[config.mk]
export PLATFORM = asap7
export DESIGN_NAME = hash_table_requester_flat
export DESIGN_NICKNAME = d
export VERILOG_FILES = /design/src/rtl/hash_table_requester_if.sv /design/src/rtl/hash_table_requester.sv /design/src/flat_wrapper.sv
export SDC_FILE = /design/constraint.sdc
export NUM_CORES = 1
export LEC_CHECK = 0
export BUFFER_PORTS_ARGS = -buffer_cell BUFx2_ASAP7_75t_R
export CORE_AREA = 0.5 0.5 13.2 13.4
export CORNER = TC
export DETAILED_ROUTE_END_ITERATION = 10
export DIE_AREA = 0 0 13.7 13.9
export PLACE_DENSITY = 0.67
export REMOVE_ABC_BUFFERS = 1
export SKIP_LAST_GASP = 1
export SLEW_MARGIN = 30
export SYNTH_ARGS = -nofsm -noshare
export SYNTH_HDL_FRONTEND = slang
export SYNTH_SLANG_ARGS = --single-unit
[constraint.sdc]
# times in ps, capacitances in fF
create_clock -name clk -period 295 [get_ports clk]
set_input_delay 29.5 -clock clk [delete_from_list [all_inputs] [get_ports clk]]
set_output_delay 29.5 -clock clk [all_outputs]
set_load 0.5 [all_outputs]
[src/rtl/hash_table_requester_if.sv]
// Handshake bundle between the hash table requester, its host and the table.
// master = requester side, slave = host/table side.
interface hash_table_requester_if #(
  parameter int KEY_WIDTH  = 2,
  parameter int DATA_WIDTH = 28
);
  logic                          req_valid_i, req_ready_o;
  logic [1:0]                    req_op_i;
  logic [KEY_WIDTH-1:0]          req_key_i;
  logic [DATA_WIDTH-1:0]         req_data_i;
  logic [2+KEY_WIDTH+DATA_WIDTH-1:0] tbl_data_o;
  logic                          tbl_valid_o, tbl_ready_i;
  logic [4+DATA_WIDTH-1:0]       tbl_data_i;
  logic                          tbl_valid_i, tbl_ready_o;
  logic                          rsp_valid_o, rsp_ready_i;
  logic [1:0]                    rsp_op_o;
  logic [KEY_WIDTH-1:0]          rsp_key_o;
  logic [DATA_WIDTH-1:0]         rsp_data_o;
  logic [3:0]                    rsp_status_o;
  logic                          rsp_ok_o;

  modport master (
    input  req_valid_i, req_op_i, req_key_i, req_data_i, tbl_ready_i,
           tbl_data_i, tbl_valid_i, rsp_ready_i,
    output req_ready_o, tbl_data_o, tbl_valid_o, tbl_ready_o, rsp_valid_o,
           rsp_op_o, rsp_key_o, rsp_data_o, rsp_status_o, rsp_ok_o
  );
  modport slave (
    output req_valid_i, req_op_i, req_key_i, req_data_i, tbl_ready_i,
           tbl_data_i, tbl_valid_i, rsp_ready_i,
    input  req_ready_o, tbl_data_o, tbl_valid_o, tbl_ready_o, rsp_valid_o,
           rsp_op_o, rsp_key_o, rsp_data_o, rsp_status_o, rsp_ok_o
  );
endinterface

[src/rtl/hash_table_requester.sv]
// Forwards host commands to a hash table and pairs in-order responses with a tag FIFO.
// HASH_REQ_TIMEOUT_EN enables a response watchdog driving err_o[2].
module hash_table_requester #(
  parameter int KEY_WIDTH       = 2,
  parameter int DATA_WIDTH      = 28,
  parameter int MAX_OUTSTANDING = 4,
  parameter int TIMEOUT_CYCLES  = 1024
)(
  input  logic                               clk,
  input  logic                               reset,
  hash_table_requester_if.master             bus,
  output logic [$clog2(MAX_OUTSTANDING):0]   outstanding_o,
  output logic [2:0]                         err_o
);
  localparam int PW = $clog2(MAX_OUTSTANDING);
  localparam int CW = 2 + KEY_WIDTH + DATA_WIDTH;
  localparam logic [PW:0] FULL_CNT = MAX_OUTSTANDING[PW:0];

  typedef struct packed {
    logic [1:0]           op;
    logic [KEY_WIDTH-1:0] key;
  } tag_t;

  logic                  r_cmd_vld;
  logic [CW-1:0]         r_cmd;
  tag_t                  r_tag [MAX_OUTSTANDING];
  logic [PW-1:0]         r_wr_ptr, r_rd_ptr;
  logic [PW:0]           r_count;
  logic                  r_rsp_vld;
  tag_t                  r_rsp_tag;
  logic [DATA_WIDTH-1:0] r_rsp_data;
  logic [3:0]            r_rsp_status;
  logic [2:0]            r_err;

  logic w_full, w_empty, w_req_fire, w_push, w_illegal, w_tbl_fire, w_pop, w_stray, w_to_hit;

  assign w_full     = (r_count == FULL_CNT);
  assign w_empty    = (r_count == '0);
  assign w_req_fire = bus.req_valid_i && bus.req_ready_o;
  assign w_illegal  = w_req_fire && (bus.req_op_i == 2'b11);
  assign w_push     = w_req_fire && (bus.req_op_i != 2'b11);
  assign w_tbl_fire = bus.tbl_valid_i && bus.tbl_ready_o;
  assign w_pop      = w_tbl_fire && !w_empty;
  assign w_stray    = w_tbl_fire && w_empty;

  // Command stage: a new command may enter when the current one leaves this cycle.
  always_ff @(posedge clk or negedge reset) begin
    if (!reset) begin
      r_cmd_vld <= 1'b0;
      r_cmd     <= '0;
    end else if (w_push) begin
      r_cmd_vld <= 1'b1;
      r_cmd     <= {bus.req_op_i, bus.req_key_i, bus.req_data_i};
    end else if (bus.tbl_ready_i) begin
      r_cmd_vld <= 1'b0;
    end
  end

  always_ff @(posedge clk) begin
    if (w_push) r_tag[r_wr_ptr] <= '{op: bus.req_op_i, key: bus.req_key_i};
  end

  always_ff @(posedge clk or negedge reset) begin
    if (!reset) begin
      r_wr_ptr <= '0;
      r_rd_ptr <= '0;
      r_count  <= '0;
    end else begin
      if (w_push) r_wr_ptr <= r_wr_ptr + PW'(1);
      if (w_pop)  r_rd_ptr <= r_rd_ptr + PW'(1);
      case ({w_push, w_pop})
        2'b10:   r_count <= r_count + (PW+1)'(1);
        2'b01:   r_count <= r_count - (PW+1)'(1);
        default: r_count <= r_count;
      endcase
    end
  end

  always_ff @(posedge clk or negedge reset) begin
    if (!reset) begin
      r_rsp_vld    <= 1'b0;
      r_rsp_tag    <= '0;
      r_rsp_data   <= '0;
      r_rsp_status <= '0;
    end else if (w_pop) begin
      r_rsp_vld    <= 1'b1;
      r_rsp_tag    <= r_tag[r_rd_ptr];
      r_rsp_data   <= bus.tbl_data_i[DATA_WIDTH-1:0];
      r_rsp_status <= bus.tbl_data_i[DATA_WIDTH+3:DATA_WIDTH];
    end else if (bus.rsp_ready_i) begin
      r_rsp_vld <= 1'b0;
    end
  end

`ifdef HASH_REQ_TIMEOUT_EN
  localparam int TW = $clog2(TIMEOUT_CYCLES + 1);
  localparam logic [TW-1:0] TO_LAST = TW'(TIMEOUT_CYCLES - 1);
  logic [TW-1:0] r_to_cnt;

  // Counts idle cycles with tags in flight; saturates so the flag stays asserted.
  always_ff @(posedge clk or negedge reset) begin
    if (!reset)                     r_to_cnt <= '0;
    else if (w_tbl_fire || w_empty) r_to_cnt <= '0;
    else if (r_to_cnt != TO_LAST)   r_to_cnt <= r_to_cnt + TW'(1);
  end
  assign w_to_hit = !w_tbl_fire && !w_empty && (r_to_cnt == TO_LAST);
`else
  assign w_to_hit = 1'b0;
`endif

  always_ff @(posedge clk or negedge reset) begin
    if (!reset) r_err <= '0;
    else        r_err <= r_err | {w_to_hit, w_stray, w_illegal};
  end

  assign bus.req_ready_o  = (!r_cmd_vld || bus.tbl_ready_i) && !w_full;
  assign bus.tbl_valid_o  = r_cmd_vld;
  assign bus.tbl_data_o   = r_cmd;
  assign bus.tbl_ready_o  = !r_rsp_vld || bus.rsp_ready_i;
  assign bus.rsp_valid_o  = r_rsp_vld;
  assign bus.rsp_op_o     = r_rsp_tag.op;
  assign bus.rsp_key_o    = r_rsp_tag.key;
  assign bus.rsp_data_o   = r_rsp_data;
  assign bus.rsp_status_o = r_rsp_status;
  assign bus.rsp_ok_o     = (r_rsp_status == 4'h0);
  assign outstanding_o    = r_count;
  assign err_o            = r_err;
endmodule

[src/flat_wrapper.sv]
// flat-port wrapper written by rule: the top's interface ports become plain ports
module hash_table_requester_flat 
#(
  parameter int KEY_WIDTH       = 2,
  parameter int DATA_WIDTH      = 28,
  parameter int MAX_OUTSTANDING = 4,
  parameter int TIMEOUT_CYCLES  = 1024
)
  (clk, reset, outstanding_o, err_o, bus_req_valid_i, bus_req_op_i, bus_req_key_i, bus_req_data_i, bus_tbl_ready_i, bus_tbl_data_i, bus_tbl_valid_i, bus_rsp_ready_i, bus_req_ready_o, bus_tbl_data_o, bus_tbl_valid_o, bus_tbl_ready_o, bus_rsp_valid_o, bus_rsp_op_o, bus_rsp_key_o, bus_rsp_data_o, bus_rsp_status_o, bus_rsp_ok_o);
  hash_table_requester_if #(.KEY_WIDTH(KEY_WIDTH), .DATA_WIDTH(DATA_WIDTH)) bus_i ();
  input  logic clk;
  input  logic reset;
  output logic [$clog2(MAX_OUTSTANDING):0] outstanding_o;
  output logic [2:0] err_o;
  input wire logic [$bits(bus_i.req_valid_i)-1:0] bus_req_valid_i;
  input wire logic [$bits(bus_i.req_op_i)-1:0] bus_req_op_i;
  input wire logic [$bits(bus_i.req_key_i)-1:0] bus_req_key_i;
  input wire logic [$bits(bus_i.req_data_i)-1:0] bus_req_data_i;
  input wire logic [$bits(bus_i.tbl_ready_i)-1:0] bus_tbl_ready_i;
  input wire logic [$bits(bus_i.tbl_data_i)-1:0] bus_tbl_data_i;
  input wire logic [$bits(bus_i.tbl_valid_i)-1:0] bus_tbl_valid_i;
  input wire logic [$bits(bus_i.rsp_ready_i)-1:0] bus_rsp_ready_i;
  output wire logic [$bits(bus_i.req_ready_o)-1:0] bus_req_ready_o;
  output wire logic [$bits(bus_i.tbl_data_o)-1:0] bus_tbl_data_o;
  output wire logic [$bits(bus_i.tbl_valid_o)-1:0] bus_tbl_valid_o;
  output wire logic [$bits(bus_i.tbl_ready_o)-1:0] bus_tbl_ready_o;
  output wire logic [$bits(bus_i.rsp_valid_o)-1:0] bus_rsp_valid_o;
  output wire logic [$bits(bus_i.rsp_op_o)-1:0] bus_rsp_op_o;
  output wire logic [$bits(bus_i.rsp_key_o)-1:0] bus_rsp_key_o;
  output wire logic [$bits(bus_i.rsp_data_o)-1:0] bus_rsp_data_o;
  output wire logic [$bits(bus_i.rsp_status_o)-1:0] bus_rsp_status_o;
  output wire logic [$bits(bus_i.rsp_ok_o)-1:0] bus_rsp_ok_o;
  assign bus_i.req_valid_i = bus_req_valid_i;
  assign bus_i.req_op_i = bus_req_op_i;
  assign bus_i.req_key_i = bus_req_key_i;
  assign bus_i.req_data_i = bus_req_data_i;
  assign bus_i.tbl_ready_i = bus_tbl_ready_i;
  assign bus_i.tbl_data_i = bus_tbl_data_i;
  assign bus_i.tbl_valid_i = bus_tbl_valid_i;
  assign bus_i.rsp_ready_i = bus_rsp_ready_i;
  assign bus_req_ready_o = bus_i.req_ready_o;
  assign bus_tbl_data_o = bus_i.tbl_data_o;
  assign bus_tbl_valid_o = bus_i.tbl_valid_o;
  assign bus_tbl_ready_o = bus_i.tbl_ready_o;
  assign bus_rsp_valid_o = bus_i.rsp_valid_o;
  assign bus_rsp_op_o = bus_i.rsp_op_o;
  assign bus_rsp_key_o = bus_i.rsp_key_o;
  assign bus_rsp_data_o = bus_i.rsp_data_o;
  assign bus_rsp_status_o = bus_i.rsp_status_o;
  assign bus_rsp_ok_o = bus_i.rsp_ok_o;
  hash_table_requester #(.KEY_WIDTH(KEY_WIDTH), .DATA_WIDTH(DATA_WIDTH), .MAX_OUTSTANDING(MAX_OUTSTANDING), .TIMEOUT_CYCLES(TIMEOUT_CYCLES)) u_core (.clk(clk), .reset(reset), .bus(bus_i), .outstanding_o(outstanding_o), .err_o(err_o));
endmodule
=== After elaboration in Yosys (flattened, before gate mapping) ===
Memory sizes are Yosys's and may differ from the RTL's. A register that Yosys moved wholly into a read port is not among the register bits.
Index checks and enable logic that the tools add are counted.

* $add $sub $neg: 4
* Eq/ne operators: 5
* Muxes and demuxes: 7
* Bitwise operators: 1
* Reductions and logical operators: 19

{| class="wikitable"
|+ Operator list
! cell !! count
|-
| $logic_and A1 B1 Y1 || 7
|-
| $mux W1 || 6
|-
| $pmux W3 S2 || 1
|-
| $reduce_bool A2 Y1 || 3
|-
| $logic_not A1 Y1 || 5
|-
| $add A2 B1 Y2 const B || 2
|-
| $eq A2 B2 Y1 const B || 2
|-
| $logic_not A4 Y1 || 1
|-
| $add A3 B1 Y3 const B || 1
|-
| $eq A3 B3 Y1 const B || 1
|-
| $logic_not A3 Y1 || 1
|-
| $or A3 B2 Y3 || 1
|-
| $sub A3 B1 Y3 const B || 1
|-
| $eq A2 B1 Y1 const B || 1
|-
| $logic_or A1 B1 Y1 || 2
|-
| $ne A2 B2 Y1 const B || 1
|}

* Register bits: 76
* RAM bits: 16
* Input port bits: 70
* Output and inout bits: 79
* Logic and storage cells: 46
* Memories: 1

{| class="wikitable"
|+ Memories
! name !! depth !! bits a word !! read ports !! clocked after Yosys merged registers in !! wr ports !! RTL line !! source
|-
| u_core.r_tag || 4 || 4 || 1 || 1 || 1 || hash_table_requester.sv:26 || <nowiki>tag_t r_tag [MAX_OUTSTANDING];</nowiki>
|}

=== Logic depth before layout (Yosys ltp) ===
Gate-level depths: netlist of run 1.

* Depth in word-level cells: 7
* Depth in mapped cells: 7
* Mapped depth without buffers: 4

=== Worst setup path after synthesis of run 1 ===
OpenSTA, ideal clock, no wires.

* Path kind: reg2reg
* From: register u_core.r_count[2] (netlist: u_core.outstanding_o[2])
* To: register u_core.r_count[0] (netlist: u_core.outstanding_o[0])
* Setup time: 18.8 ps
* Arrival: 225.7 ps
* Data required time: 276.2 ps
* Slack: 50.5 ps
* Cell stages (with the launch flop): 5
* Buffers on the path: 0
* Clock period less this slack: 244.5 ps
* Cell sequence: DFFASRHQNx1 -> NAND3x1 -> AND2x4 -> XNOR2x2 -> XNOR2x2

* Longest elaborated chain between the ends: 7
* Elaborated cells between the ends (all ways): 12
* Classes of those cells: 3 x eq/ne; 1 x mux; 8 x reduce/logical

{| class="wikitable"
|+ Ends and longest elaborated chain
! element !! RTL line !! source
|-
| start, declared || hash_table_requester.sv:28 || <nowiki>logic [PW:0] r_count;</nowiki>
|-
| start signal, assigned || hash_table_requester.sv:72 || <nowiki>2'b10: r_count <= r_count + (PW+1)'(1);</nowiki>
|-
| start signal, assigned || hash_table_requester.sv:73 || <nowiki>2'b01: r_count <= r_count - (PW+1)'(1);</nowiki>
|-
| start signal, assigned || hash_table_requester.sv:74 || <nowiki>default: r_count <= r_count;</nowiki>
|-
| $eq A3 B3 Y1 || hash_table_requester.sv:37 || <nowiki>assign w_full = (r_count == FULL_CNT);</nowiki>
|-
| $logic_not A1 Y1 || hash_table_requester.sv:116 || <nowiki>assign bus.req_ready_o = (!r_cmd_vld || bus.tbl_ready_i) && !w_full;</nowiki>
|-
| $logic_and A1 B1 Y1 || hash_table_requester.sv:116 ||
|-
| $logic_and A1 B1 Y1 || hash_table_requester.sv:39 || <nowiki>assign w_req_fire = bus.req_valid_i && bus.req_ready_o;</nowiki>
|-
| $logic_and A1 B1 Y1 || hash_table_requester.sv:41 || <nowiki>assign w_push = w_req_fire && (bus.req_op_i != 2'b11);</nowiki>
|-
| $eq A2 B1 Y1 / $eq A2 B2 Y1 (equally long branches) || hash_table_requester.sv:71 || <nowiki>case ({w_push, w_pop})</nowiki>
|-
| $pmux W3 S2 / $reduce_bool A2 Y1 (equally long branches) || n/a ||
|}

Several ways; a longest one is shown, not always the timed one.
A chain may end at the register's enable or synchronous reset.

=== Worst setup path in the final report of run 1 ===
* From: register u_core.r_count[1] (netlist: u_core.outstanding_o[1])
* To: register u_core.r_rsp_data[26] (netlist: u_core.bus.rsp_data_o[26])

* Longest elaborated chain between the ends: 3

{| class="wikitable"
|+ Ends and longest elaborated chain
! element !! RTL line !! source
|-
| $logic_not A3 Y1 || hash_table_requester.sv:38 || <nowiki>assign w_empty = (r_count == '0);</nowiki>
|-
| $logic_not A1 Y1 || hash_table_requester.sv:43 || <nowiki>assign w_pop = w_tbl_fire && !w_empty;</nowiki>
|-
| $logic_and A1 B1 Y1 || hash_table_requester.sv:43 ||
|-
| end signal, assigned || hash_table_requester.sv:88 || <nowiki>r_rsp_data <= bus.tbl_data_i[DATA_WIDTH-1:0];</nowiki>
|-
| end, declared || hash_table_requester.sv:31 || <nowiki>logic [DATA_WIDTH-1:0] r_rsp_data;</nowiki>
|}

Every way passes these cells.

==> results.txt, run 1 <==
- The detailed router put a total of 515 µm of wire on M2.
* Die W: 13.70 µm
- Slew Viols, Final: 0
- For this block, the initial DRC count from the detailed router was 127.
* Total Die Area: 190.4 µm²
- Count of nets after finishing: 808
* Crit end category: flip-flop
* Antenna viol nets, final: 0
- In this run the biggest area consumer among cell types represents 47.29% of the synthesized area.
* Max-cap violations: 0
* Result of the run: completed
- Worst setup SP type: flip-flop
* Level count of the clock H-tree: 3
* Cell count after synthesis: 446
- For the worst setup path, the data required time is 343 ps.
- Fraction of layout instances using a drive strength above 1: 39.97%
- Routability-driven placement congestion ratio: 0.5945
- Ys Warns: 1
- Pin count of the biggest net entering global routing: 45
- After synthesis, the share of flip-flops with an asynchronous set or reset is 83.16%.
* Reported leakage power: 58.06 nW
- Across every metal layer, demand over resource in global routing totals 9.280%.
- FF/Latch Area: 34.61 µm²
- Top cells by area, synth: DFFASRHQNx1_ASAP7_75t_R 47%, AO21x1_ASAP7_75t_R 9.5%, AND3x1_ASAP7_75t_R 9.1%, DFFHQNx1_ASAP7_75t_R 7.4%, INVx1_ASAP7_75t_R 6.2%
* CP max FO: 31
- Quantity of I/O buffers inserted on ports: 147
* Number of fillers in the final layout: 843
- Leading register cell type out of synthesis: DFFASRHQNx1_ASAP7_75t_R
- Start-to-end type of the worst setup path: flip-flop to flip-flop
- Total grt overflow: 0
* Setup WS post-layout: 18.85 ps
- After routing the design area is 86.39 µm².
- The number of hold-slack violations in the final timing report was 0.
* Normalized max-slew margin: 69.26%
- Tmin final: 276.2 ps
- The tree is rooted in a BUFx4_ASAP7_75t_R.
- Total number of vias: 5132
* Arr. time, crit path: 324 ps
- TritonCTS created 9 clock buffers.
- The clock arrives with 4.443 ps of skew.
- IR analysis of the VDD net gives a maximum drop of 4.496 mV.
* Commonest cells in the netlist: 90 x INVx1_ASAP7_75t_R, 79 x DFFASRHQNx1_ASAP7_75t_R, 69 x AO21x1_ASAP7_75t_R, 66 x AND3x1_ASAP7_75t_R, 20 x OA21x2_ASAP7_75t_R
* Detailed-routed wire length on M3: 681 µm
- Before antenna repair, the detailed router went through 4 iterations.
* Core area: 160.4 µm²
- Clock tree synthesis found a total of 95 sinks.
- Dividing the detail-routed wire length by the instance count gives 1.694 µm.
- For this run, the top clock speed supported by timing is 3.621 GHz.
* Register bit total from synthesis: 95
- Setup violations remaining at the end of the flow were counted as 0.
* Wire length of the first global-routing pass: 2.301 mm
- Sequential share of the synthesized area: 54.66%
- Post-CTS clock slew at the launch and capture registers of the worst setup and hold paths: 28 ps
- The initialized floorplan defines 47 standard-cell rows.
* Worst skew pair latency: 65 ps
- Via count of the first global-routing pass: 4935
- Mean area per synthesized cell: 0.1420 µm²
- Overall power consumption after layout is estimated at 1.714 mW.
* Initial core utilization: 39.49%
- Compared with the post-synthesis result, the final layout area differs by 36.43%.
- The worst hold path belongs to the class input port to flip-flop.
- In this run the power density over the cells is 19840 nW/µm².
- DRC violations left: 0
* Crit share post-route: 93.61%
* Tightest Pin Transition: 98.36 ps
* Post-detailed-placement cell area: 79.10 µm²
- DR vias/cell: 6.131
* Count leader, synth: INVx1_ASAP7_75t_R
- M4 Wirelength: 160 µm
- Summed over all nets, the half-perimeter wirelength after detailed placement is 1.013 mm.
* TritonCTS clock tree: done
* Distinct cell type count after synthesis: 31
- Pre-CTS worst setup slack: 23.54 ps
* Height of the die: 13.90 µm
- The repair_antennas step left the layout with diodes totalling 0.
* I/O pin total: 149
- The biggest area contributor in the post-synthesis netlist is DFFASRHQNx1_ASAP7_75t_R.
- Maximum clock insertion buffer count: 2
- In this run the cell area of the synthesized design comes to 63.32 µm².
* RSZ-0062 raised after global routing: false
* Detailed-route wire length: 1.418 mm
- Summing all multi-input logic gate instances after layout gives 22.07 µm².
[repair_timing]
action / in CTS / in global routing
hold endpoints to repair: 82 / 4
setup endpoints to repair: 0 / 0
gates resized for setup: 0 / 0
setup buffers: 0 / 0
hold buffers: 69 / 3
[stage by stage]
step | std cells | hold slack [ps] | utilization (%) | setup TNS [ps]
final | 837 | 6.748 | 53.87 | 0
after global routing | 837 | 1.681 | 53.87 | 0
after CTS | 834 | 0.08042 | 53.74 | 0
after detailed placement | 749 | 40.31 | 49.33 | 0
after global placement | 749 | 39.89 | 49.33 | 0
after floorplan | 494 | 8.337 | - | -1577
[registers in the layout (all words and copies together), names as in the netlist]
name	flops
u_core.bus.tbl_valid_o	1
u_core.outstanding_o	3
u_core.err_o	2
u_core.bus.rsp_valid_o	1
u_core.r_wr_ptr	2
u_core.bus.tbl_data_o	32
u_core.r_rd_ptr	2
u_core.bus.rsp_status_o	4
u_core.bus.rsp_op_o	2
u_core.bus.rsp_data_o	28
u_core.bus.rsp_key_o	2
u_core.r_tag	16
[placed cells by master (no fill, tap or decap), types with 7 or more instances in the layout]
cell type                count
BUFx4_ASAP7_75t_R            9
DFFASRHQNx1_ASAP7_75t_R     79
OA21x2_ASAP7_75t_R          20
OR4x1_ASAP7_75t_R            7
AND3x1_ASAP7_75t_R          66
NAND2x1_ASAP7_75t_R         12
XNOR2x2_ASAP7_75t_R          7
BUFx3_ASAP7_75t_R           11
DFFHQNx1_ASAP7_75t_R        16
INVx1_ASAP7_75t_R           90
BUFx2_ASAP7_75t_R          220
TIEHIx1_ASAP7_75t_R         79
AO21x1_ASAP7_75t_R          69
OA211x2_ASAP7_75t_R          9
[power breakdown]
group	internal [mW]	total (mW)	switching, mW
combinational	0.403	0.746	0.342
sequential	0.629	0.719	0.0904
clock	0.127	0.249	0.122
[final timing paths]
kind / from / end / slack [ps] / cells after the start
setup / recovery: u_core.outstanding_o[1] / u_core.bus.rsp_data_o[26] / 19 / 4
hold / removal: bus_req_key_i[0] / u_core.r_tag[0][0] / 7 / 3
setup reg to reg: u_core.outstanding_o[1] / u_core.bus.rsp_data_o[26] / 19 / 4
hold reg to reg: u_core.r_tag[0][2] / u_core.r_tag[0][2] / 54 / 1
max in group asynchronous: reset / u_core.bus.tbl_data_o[23] / 245 / 4
min in group asynchronous: reset / u_core.r_rd_ptr[1] / 13 / 4
[critical path, cell delays in order, from the launching register on]
cell	delay, ps
DFFASRHQNx1_ASAP7_75t_R	94
NAND3x1_ASAP7_75t_R	54
BUFx3_ASAP7_75t_R	56
AND3x1_ASAP7_75t_R	33
AO21x1_ASAP7_75t_R	16
[layout make-up]
cell class / count / share of cell area (%)
multi-input combinational: 228 / 25.55
sequential: 95 / 40.07
timing repair buffer: 233 / 20.17
clock buffer: 16 / 2.363
inverter: 91 / 4.624
tap: 94 / 3.173
tie: 80 / 4.051
[routing by layer]
metal / share of wire, % / vias to the layer above / GRT usage (%)
M1: - / 1952 / -
M2: 36 / 2719 / 21.11
M3: 48 / 378 / 17.85
M4: 11 / 83 / 3.471
M5: 4.2 / 0 / 3.215
M6: 0 / 0 / 0
M7: 0 / - / 0
[cell families after synthesis]
group	share of synthesized area [%]
DFF	54.66
xor gates and xnor gates	1.773
and+or+nand+nor	16.07
buffers and inverters	10.34
other	0.1382
AOI/OAI and AO/OA	17.02
(Power assumes the default switching activity.)
==> inputs of run 2 (changes only) <==
CORE_AREA = 0.5 0.5 11.6 11.8   (was 0.5 0.5 13.2 13.4)
DIE_AREA = 0 0 12.1 12.3   (was 0 0 13.7 13.9)
PLACE_DENSITY = 0.83   (was 0.67)
==> results.txt, run 2 (synthesis gave the netlist of run 1 again) <==
- Core area: 121.9 µm²
- The register with the most flip-flops in the layout has 32 of them.
* Start-to-end type of the worst setup path: flip-flop to flip-flop
- Num rows: 41
- Routability-driven placement congestion ratio: 0.5467
- The number of placed instances, taps included, is 736.
- Worst setup SP type: flip-flop
* Worst Hold Path Cells: 3
- The worst hold path terminates at u_core.bus.rsp_data_o[14].
- After detailed routing, the number of vias per cell comes to 6.328.
- Counting every sink on the clock net gives 95.
- Data on the critical path is required at its endpoint by 343 ps.
- In this run the critical register-to-register path is captured at u_core.outstanding_o[2].
- Drt wl/cell: 1.716 µm
* Type of the most critical hold path: input port to flip-flop
- For this configuration, the core starts out at a cell density of 51.93%.
- The library cell used most frequently in the layout, excluding fill and tap cells, is BUFx2_ASAP7_75t_R.
* Antenna viol nets, final: 0
- RSZ-0062 raised after global routing: false
- The floorplan step defined a die boundary enclosing 148.8 µm².
* DRC violations left: 0
- Detailed-route wire length: 1.409 mm
* Crit share post-route: 94.93%
* Die W: 12.10 µm
- Reg-to-Reg Start: u_core.outstanding_o[1]
* Tightest Pin Transition: 201.7 ps
- Worst skew pair latency: 64 ps
- TritonCTS clock tree: done
- In this run the most critical hold path is launched from bus_tbl_data_i[14].
* Total grt overflow: 0
- For this block, the initial DRC count from the detailed router was 133.
- 149 I/O pins were placed.
* M4 GRT Util: 3.489%
* Result of the run: completed
* Power per Cell Area: 20000 nW/µm²
* Global routing usage on M2: 26.57%
- Commonest cells after routing, fill and taps aside: 217 x BUFx2_ASAP7_75t_R, 90 x INVx1_ASAP7_75t_R, 79 x DFFASRHQNx1_ASAP7_75t_R, 79 x TIEHIx1_ASAP7_75t_R, 69 x AO21x1_ASAP7_75t_R
- STA puts the critical path data arrival time at 328 ps.
- The number of max-slew violations in the final report is 0.
* Detailed-routing iteration count for the pre-antenna-repair pass: 4
- Post-CTS setup buffer count: 0
- In the final design database the tool counted 805 nets.
* Diode insertion count for antenna repair: 0
* GRT busiest layer: M2
- Hold Fails Final Rpt: 0
- IR analysis of the VDD net gives a maximum drop of 10.80 mV.
- Setup WS post-layout: 14.94 ps
- Tmin final: 280.1 ps
- The root buffer cell chosen for the clock tree is BUFx4_ASAP7_75t_R.
* Post-Layout Inst Area: 85.72 µm²
* Reported leakage power: 57.77 nW
* CP max FO: 18
- Hold is met by 6.654 ps.
* Wire length of the first global-routing pass: 2.258 mm
- Post-detailed-placement cell area: 78.66 µm²
* Crit end category: flip-flop
* Total number of vias: 5195
- Global routing used 11.62% of the available tracks.
- Quantity of I/O buffers inserted on ports: 147
- CTS buffer count: 9
- Measured against its own limit, the worst slew margin works out to 36.97%.
- Based on the critical path, the design can be clocked at up to 3.571 GHz.
- Excluding fillers, the count of instances in the completed layout stands at 821.
- Fraction of layout instances using a drive strength above 1: 39.65%
- CTS built an H-tree with a depth of 3.
* Setup slack on the worst flop-to-flop path: 15 ps
- Setup violations remaining at the end of the flow were counted as 0.
* Via count of the first global-routing pass: 4828
- The wire-length estimate of the detail-placed layout is 971.3 µm.
- Cells fill 70.29% of the core in the end.
- In this run, post-CTS repair resized a total of 0 instances.
* Setup Skew: 4.351 ps
- OpenSTA, run right after detailed placement, puts the worst setup slack at 19.15 ps.
- Area growth, synth to finish: 35.37%
- Post-CTS clock slew at the launch and capture registers of the worst setup and hold paths: 26 ps
- Global routing used 23.68% of the available M3 tracks.
* Maximum clock insertion buffer count: 2
* Pin count of the biggest net entering global routing: 80
- Register-to-Register Path Depth: 4
- The die is 12.30 µm tall.
- Across the run, the number of max-cap violations was 0.
==> run 2: changes by cell type in the layout (fill, tap and decap cells not counted) <==
cell / before / now
BUFx2_ASAP7_75t_R: 220 / 217
BUFx3_ASAP7_75t_R: 11 / 9
BUFx6f_ASAP7_75t_R: 2 / 4
BUFx4f_ASAP7_75t_R: 2 / 0
INVx3_ASAP7_75t_R: 0 / 1
BUFx8_ASAP7_75t_R: 0 / 2
BUFx10_ASAP7_75t_R: 5 / 3
==> run 2: per-layer routing <==
layer / vias up / part of all wire (%) / wire length, µm
M4: 64 / 13 / 188
M3: 447 / 50 / 709
M5: 0 / 3.3 / 47
M6: 0 / 0 / 0
M7: - / 0 / 0
M1: 1945 / - / -
M2: 2739 / 33 / 464
==> run 2: final cells by class <==
| class | count | area, µm² |
|---|---|---|
| well taps | 82 | 2.391 |
| multi-input cells | 228 | 22.07 |
| repair buffers | 230 | 17.19 |
| clock buffers | 14 | 1.881 |
| flip-flops and latches | 95 | 34.61 |
| tie cells | 80 | 3.499 |
| inverters | 91 | 3.995 |
| fillers | 552 | 36.23 |
| clock inverters | 1 | 0.07290 |
==> run 2: worst max path at each step <==
stage / startpoint / to / slack [ps]
floorplan: u_core.outstanding_o[0] / u_core.outstanding_o[2] / -85
global placement: u_core.outstanding_o[1] / u_core.outstanding_o[2] / 25
detailed placement: u_core.outstanding_o[1] / u_core.bus.tbl_data_o[26] / 19
CTS: u_core.outstanding_o[1] / u_core.outstanding_o[2] / 15
global route: u_core.outstanding_o[1] / u_core.outstanding_o[2] / 7
finish: u_core.outstanding_o[1] / u_core.outstanding_o[2] / 15
==> run 2: worst max-delay path: stages, from the launching register on <==
cell and delay (ps):
DFFASRHQNx1_ASAP7_75t_R 95, AND2x4_ASAP7_75t_R 36, AO221x2_ASAP7_75t_R 62, OA22x2_ASAP7_75t_R 42, XNOR2x2_ASAP7_75t_R 29
==> run 2: power breakdown <==
part | switching (mW) | internal, mW
clock | 0.120 | 0.121
combinational | 0.346 | 0.404
sequential | 0.0940 | 0.629
total | 0.559 | 1.15
==> run 2: stage by stage <==
stage               power (mW)  setup TNS, ps
CTS                      1.709              0
global route             1.773              0
detailed placement       1.463              0
global placement         1.447              0
finish                   1.714              0
floorplan                1.200          -1577
==> run 2: what timing repair did <==
item / CTS / global route
endpoints found under the setup margin: 0 / 0
hold endpoints to repair: 111 / 9
hold buffers: 67 / 3
==> inputs of run 3 (changes only) <==
ABC_AREA = 1   (was default)
GPL_TIMING_DRIVEN = 0   (was default)
==> results.txt, run 3 <==
- Max-cap violations: 0
* Most common cell after layout, fill and taps aside: BUFx2_ASAP7_75t_R
- Routability-driven placement congestion ratio: 0.5212
- In the layout the commonest cells are 274 x BUFx2_ASAP7_75t_R, 81 x INVx1_ASAP7_75t_R, 79 x DFFASRHQNx1_ASAP7_75t_R, 79 x TIEHIx1_ASAP7_75t_R, 73 x AO21x1_ASAP7_75t_R.
- Based on the critical path, the design can be clocked at up to 3.531 GHz.
* Post-synthesis instance area: 63.74 µm²
- Worst IR Drop VDD: 12.59 mV
* Flip-flop count of the largest register after layout: 32
- CP max FO: 20
* Post-Layout Cell Count: 881
- The final layout contains 864 nets.
- In this run the static leakage power is 63.51 nW.
- Post-CTS clock slew at the launch and capture registers of the worst setup and hold paths: 28 ps
- Hold timing on the final database bottoms out at a slack of 4.530 ps.
- Sorting the synthesized cells by area gives the leading types as DFFASRHQNx1_ASAP7_75t_R 47%, AO21x1_ASAP7_75t_R 10%, NOR2x1_ASAP7_75t_R 9.9%, DFFHQNx1_ASAP7_75t_R 7.3%, INVx1_ASAP7_75t_R 5.6%.
- The region available for standard cell placement spans 121.9 µm².
- Data arrives at the worst endpoint at 331 ps.
* Total Die Area: 148.8 µm²
- The number of clock buffers added by TritonCTS is 9.
- Ys Warns: 1
- I/O pin total: 149
* Height of the die: 12.30 µm
- Result of the run: completed
- The routed layout has 5030 vias.
- Count leader, synth: INVx1_ASAP7_75t_R
* Num rows: 41
* Final total negative setup slack: 0 ps
* Cell count after synthesis: 436
- Grouping stages by cell kind, the critical path spends the most delay in buffers and inverters.
- Commonest cells in the netlist: 81 x INVx1_ASAP7_75t_R, 79 x DFFASRHQNx1_ASAP7_75t_R, 73 x AO21x1_ASAP7_75t_R, 72 x NOR2x1_ASAP7_75t_R, 23 x OAI21x1_ASAP7_75t_R
* Top-area cell type share of the netlist area: 46.98%
- The cell sitting at the root of the clock tree is a BUFx4_ASAP7_75t_R.
- The number of hold-slack violations in the final timing report is 0.
* Detailed-route wire length: 1.374 mm
- M4 Wirelength: 138 µm
- Cells fill 75.49% of the core in the end.
- Diode insertion count for antenna repair: 0
* Count of endpoints failing setup in the final report: 0
- Worst EP required: 342 ps
* Register bit total from synthesis: 95
* Normalized max-slew margin: 72.79%
- Wire length of the first global-routing pass: 2.217 mm
- Pin count of the biggest net entering global routing: 35
- Distinct cell type count after synthesis: 33
- Cells along the critical path: BUFx3 -> INVx8 -> NOR2x1 -> NOR2x2 -> BUFx12f -> BUFx12f -> BUFx12 -> NOR2x1 -> AO21x1
- After detailed routing, the average wire length per cell comes to 1.560 µm.
* Via count of the first global-routing pass: 4903
- For this design the ratio of total power to cell area is 19600 nW/µm².
- The clock reaches the later pin of the worst-skew pair after 66 ps.
- For this run, the leading register cell type out of synthesis is DFFASRHQNx1_ASAP7_75t_R.
* Quantity of I/O buffers inserted on ports: 147
* Area growth, synth to finish: 44.42%
- In the final layout, the share of cells above drive strength 1 is 42.43%.
* Crit end category: flip-flop
* Maximum clock insertion buffer count: 2
- In this run the cell area measured after placement is 80.16 µm².
- Sequential cells were found to cover 54.30% of the synthesized design area.
- For this run, design rule violations remaining after detail routing come to 0.
- Async SR Flop Fraction: 83.16%
- Start-to-end type of the worst setup path: flip-flop to flip-flop
- Summed over all layers, the global routing overflow is 0.
* DP Cell Count: 728
* Post-Layout Inst Area: 92.06 µm²
* Worst path buffer plus inverter count: 5
- M2 routed wirelength after detailed routing: 452 µm
* Initial core utilization: 52.27%
- The HPWL after detailed placement is 863.8 µm.
- DFFASRHQNx1_ASAP7_75t_R takes more of the synthesized area than any other cell.
- The clock tree synthesis step divided the H-tree into 3 levels.
- Worst setup SP type: flip-flop
* Detailed-routed wire length on M3: 722 µm
- Clock sink total: 95
- The floorplan step set the die width to 12.10 µm.
- Violation count after the first detailed-route iteration: 89
* TritonCTS clock tree: done
* Largest stage delay on the critical path: 63 ps
* Tmin final: 283.2 ps
* Worst-path cell with the longest stage delay: DFFASRHQNx1_ASAP7_75t_R
* Post-cts sizing count: 0
- Detailed-routing iteration count for the pre-antenna-repair pass: 4
- Each instance of the synthesized netlist takes up on average 0.1462 µm².
- Type of the most critical hold path: input port to flip-flop
* Total track usage: 11.44%
* Crit share post-route: 96.00%
- For the final database, setup skew stands at 5.185 ps.
- Tightest Pin Transition: 87.08 ps
* DR vias/cell: 5.709
* Antenna viol nets, final: 0
* Slew Viols, Final: 0
[run 3: cell count changes after synthesis, moves of 7 or more]
cell,before,now
AND3x1_ASAP7_75t_R,66,4
AO21x2_ASAP7_75t_R,0,10
BUFx2_ASAP7_75t_R,19,4
INVx1_ASAP7_75t_R,90,81
NAND2x1_ASAP7_75t_R,12,21
NOR2x1_ASAP7_75t_R,2,72
OA211x2_ASAP7_75t_R,9,0
OA21x2_ASAP7_75t_R,20,0
OAI21x1_ASAP7_75t_R,3,23
OR4x1_ASAP7_75t_R,7,0
XNOR2x2_ASAP7_75t_R,7,0
[run 3: routing by layer]
| layer | track usage (%) | vias to the layer above | part of all wire, % |
|---|---|---|---|
| M7 | 0 | - | 0 |
| M6 | 0 | 0 | 0 |
| M5 | 3.600 | 0 | 4.4 |
| M4 | 3.222 | 90 | 10 |
| M3 | 24.74 | 337 | 53 |
| M2 | 24.47 | 2648 | 33 |
| M1 | - | 1955 | - |
[run 3: timing repair]
| action | in CTS | in global routing |
|---|---|---|
| hold buffers | 122 | 5 |
| pin swaps | 1 | 1 |
| endpoints found under the setup margin | 47 | 10 |
| hold endpoints to repair | 97 | 5 |
| setup buffers | 7 | 3 |
[run 3: through the flow]
step / worst slack (ps) / total power, mW
final: 11.79 / 1.805
after global routing: -1.127 / 1.874
after CTS: 6.868 / 1.792
after detailed placement: -26.99 / 1.535
after global placement: -149.5 / 1.488
after floorplan: -112.2 / 1.266
[run 3: layout make-up]
class | instances | area (µm²)
clock buffer | 12 | 1.371
clock inverter | 4 | 0.3353
fill | 506 | 29.89
inverter | 85 | 3.907
multi-input combinational | 230 | 22.57
sequential | 95 | 34.61
tap | 82 | 2.391
tie | 80 | 3.499
timing repair buffer | 293 | 23.37
[run 3: logic make-up (layout without fill, tap and decap cells)]
| kind of cell | Yosys count | after routing | share of synthesized area [%] |
|---|---|---|---|
| buffers and inverters | 109 | 394 | 10.16 |
| flip-flops | 95 | 95 | 54.30 |
| other | 2 | 80 | 0.1372 |
| XOR/XNOR | 6 | 6 | 1.555 |
| AND/OR/NAND/NOR | 116 | 116 | 17.61 |
| AO/OA/AOI/OAI | 108 | 108 | 16.24 |
[run 3: where the power goes]
group / total (mW) / internal [mW] / switching, mW
Combinational: 0.811 / 0.447 / 0.364
Sequential: 0.775 / 0.632 / 0.143
Clock: 0.219 / 0.0904 / 0.129
[run 3: worst paths after layout]
kind                                               from                    endpoint  slack, ps  cells past startpoint
min in group asynchronous                         reset          u_core.r_wr_ptr[0]          7                      4
worst max register to register  u_core.outstanding_o[2]   u_core.bus.rsp_data_o[10]         12                      9
worst max-delay path            u_core.outstanding_o[2]   u_core.bus.rsp_data_o[10]         12                      9
worst min register to register       u_core.r_tag[1][0]          u_core.r_tag[1][0]         50                      1
worst min-delay path                 bus_tbl_data_i[28]  u_core.bus.rsp_status_o[0]          5                      3
max in group asynchronous                         reset   u_core.bus.tbl_data_o[27]        246                      4
[run 3: worst min-delay path, cell delays in order]
cell,delay [ps]
BUFx2_ASAP7_75t_R,15
BUFx2_ASAP7_75t_R,18
AO21x2_ASAP7_75t_R,23
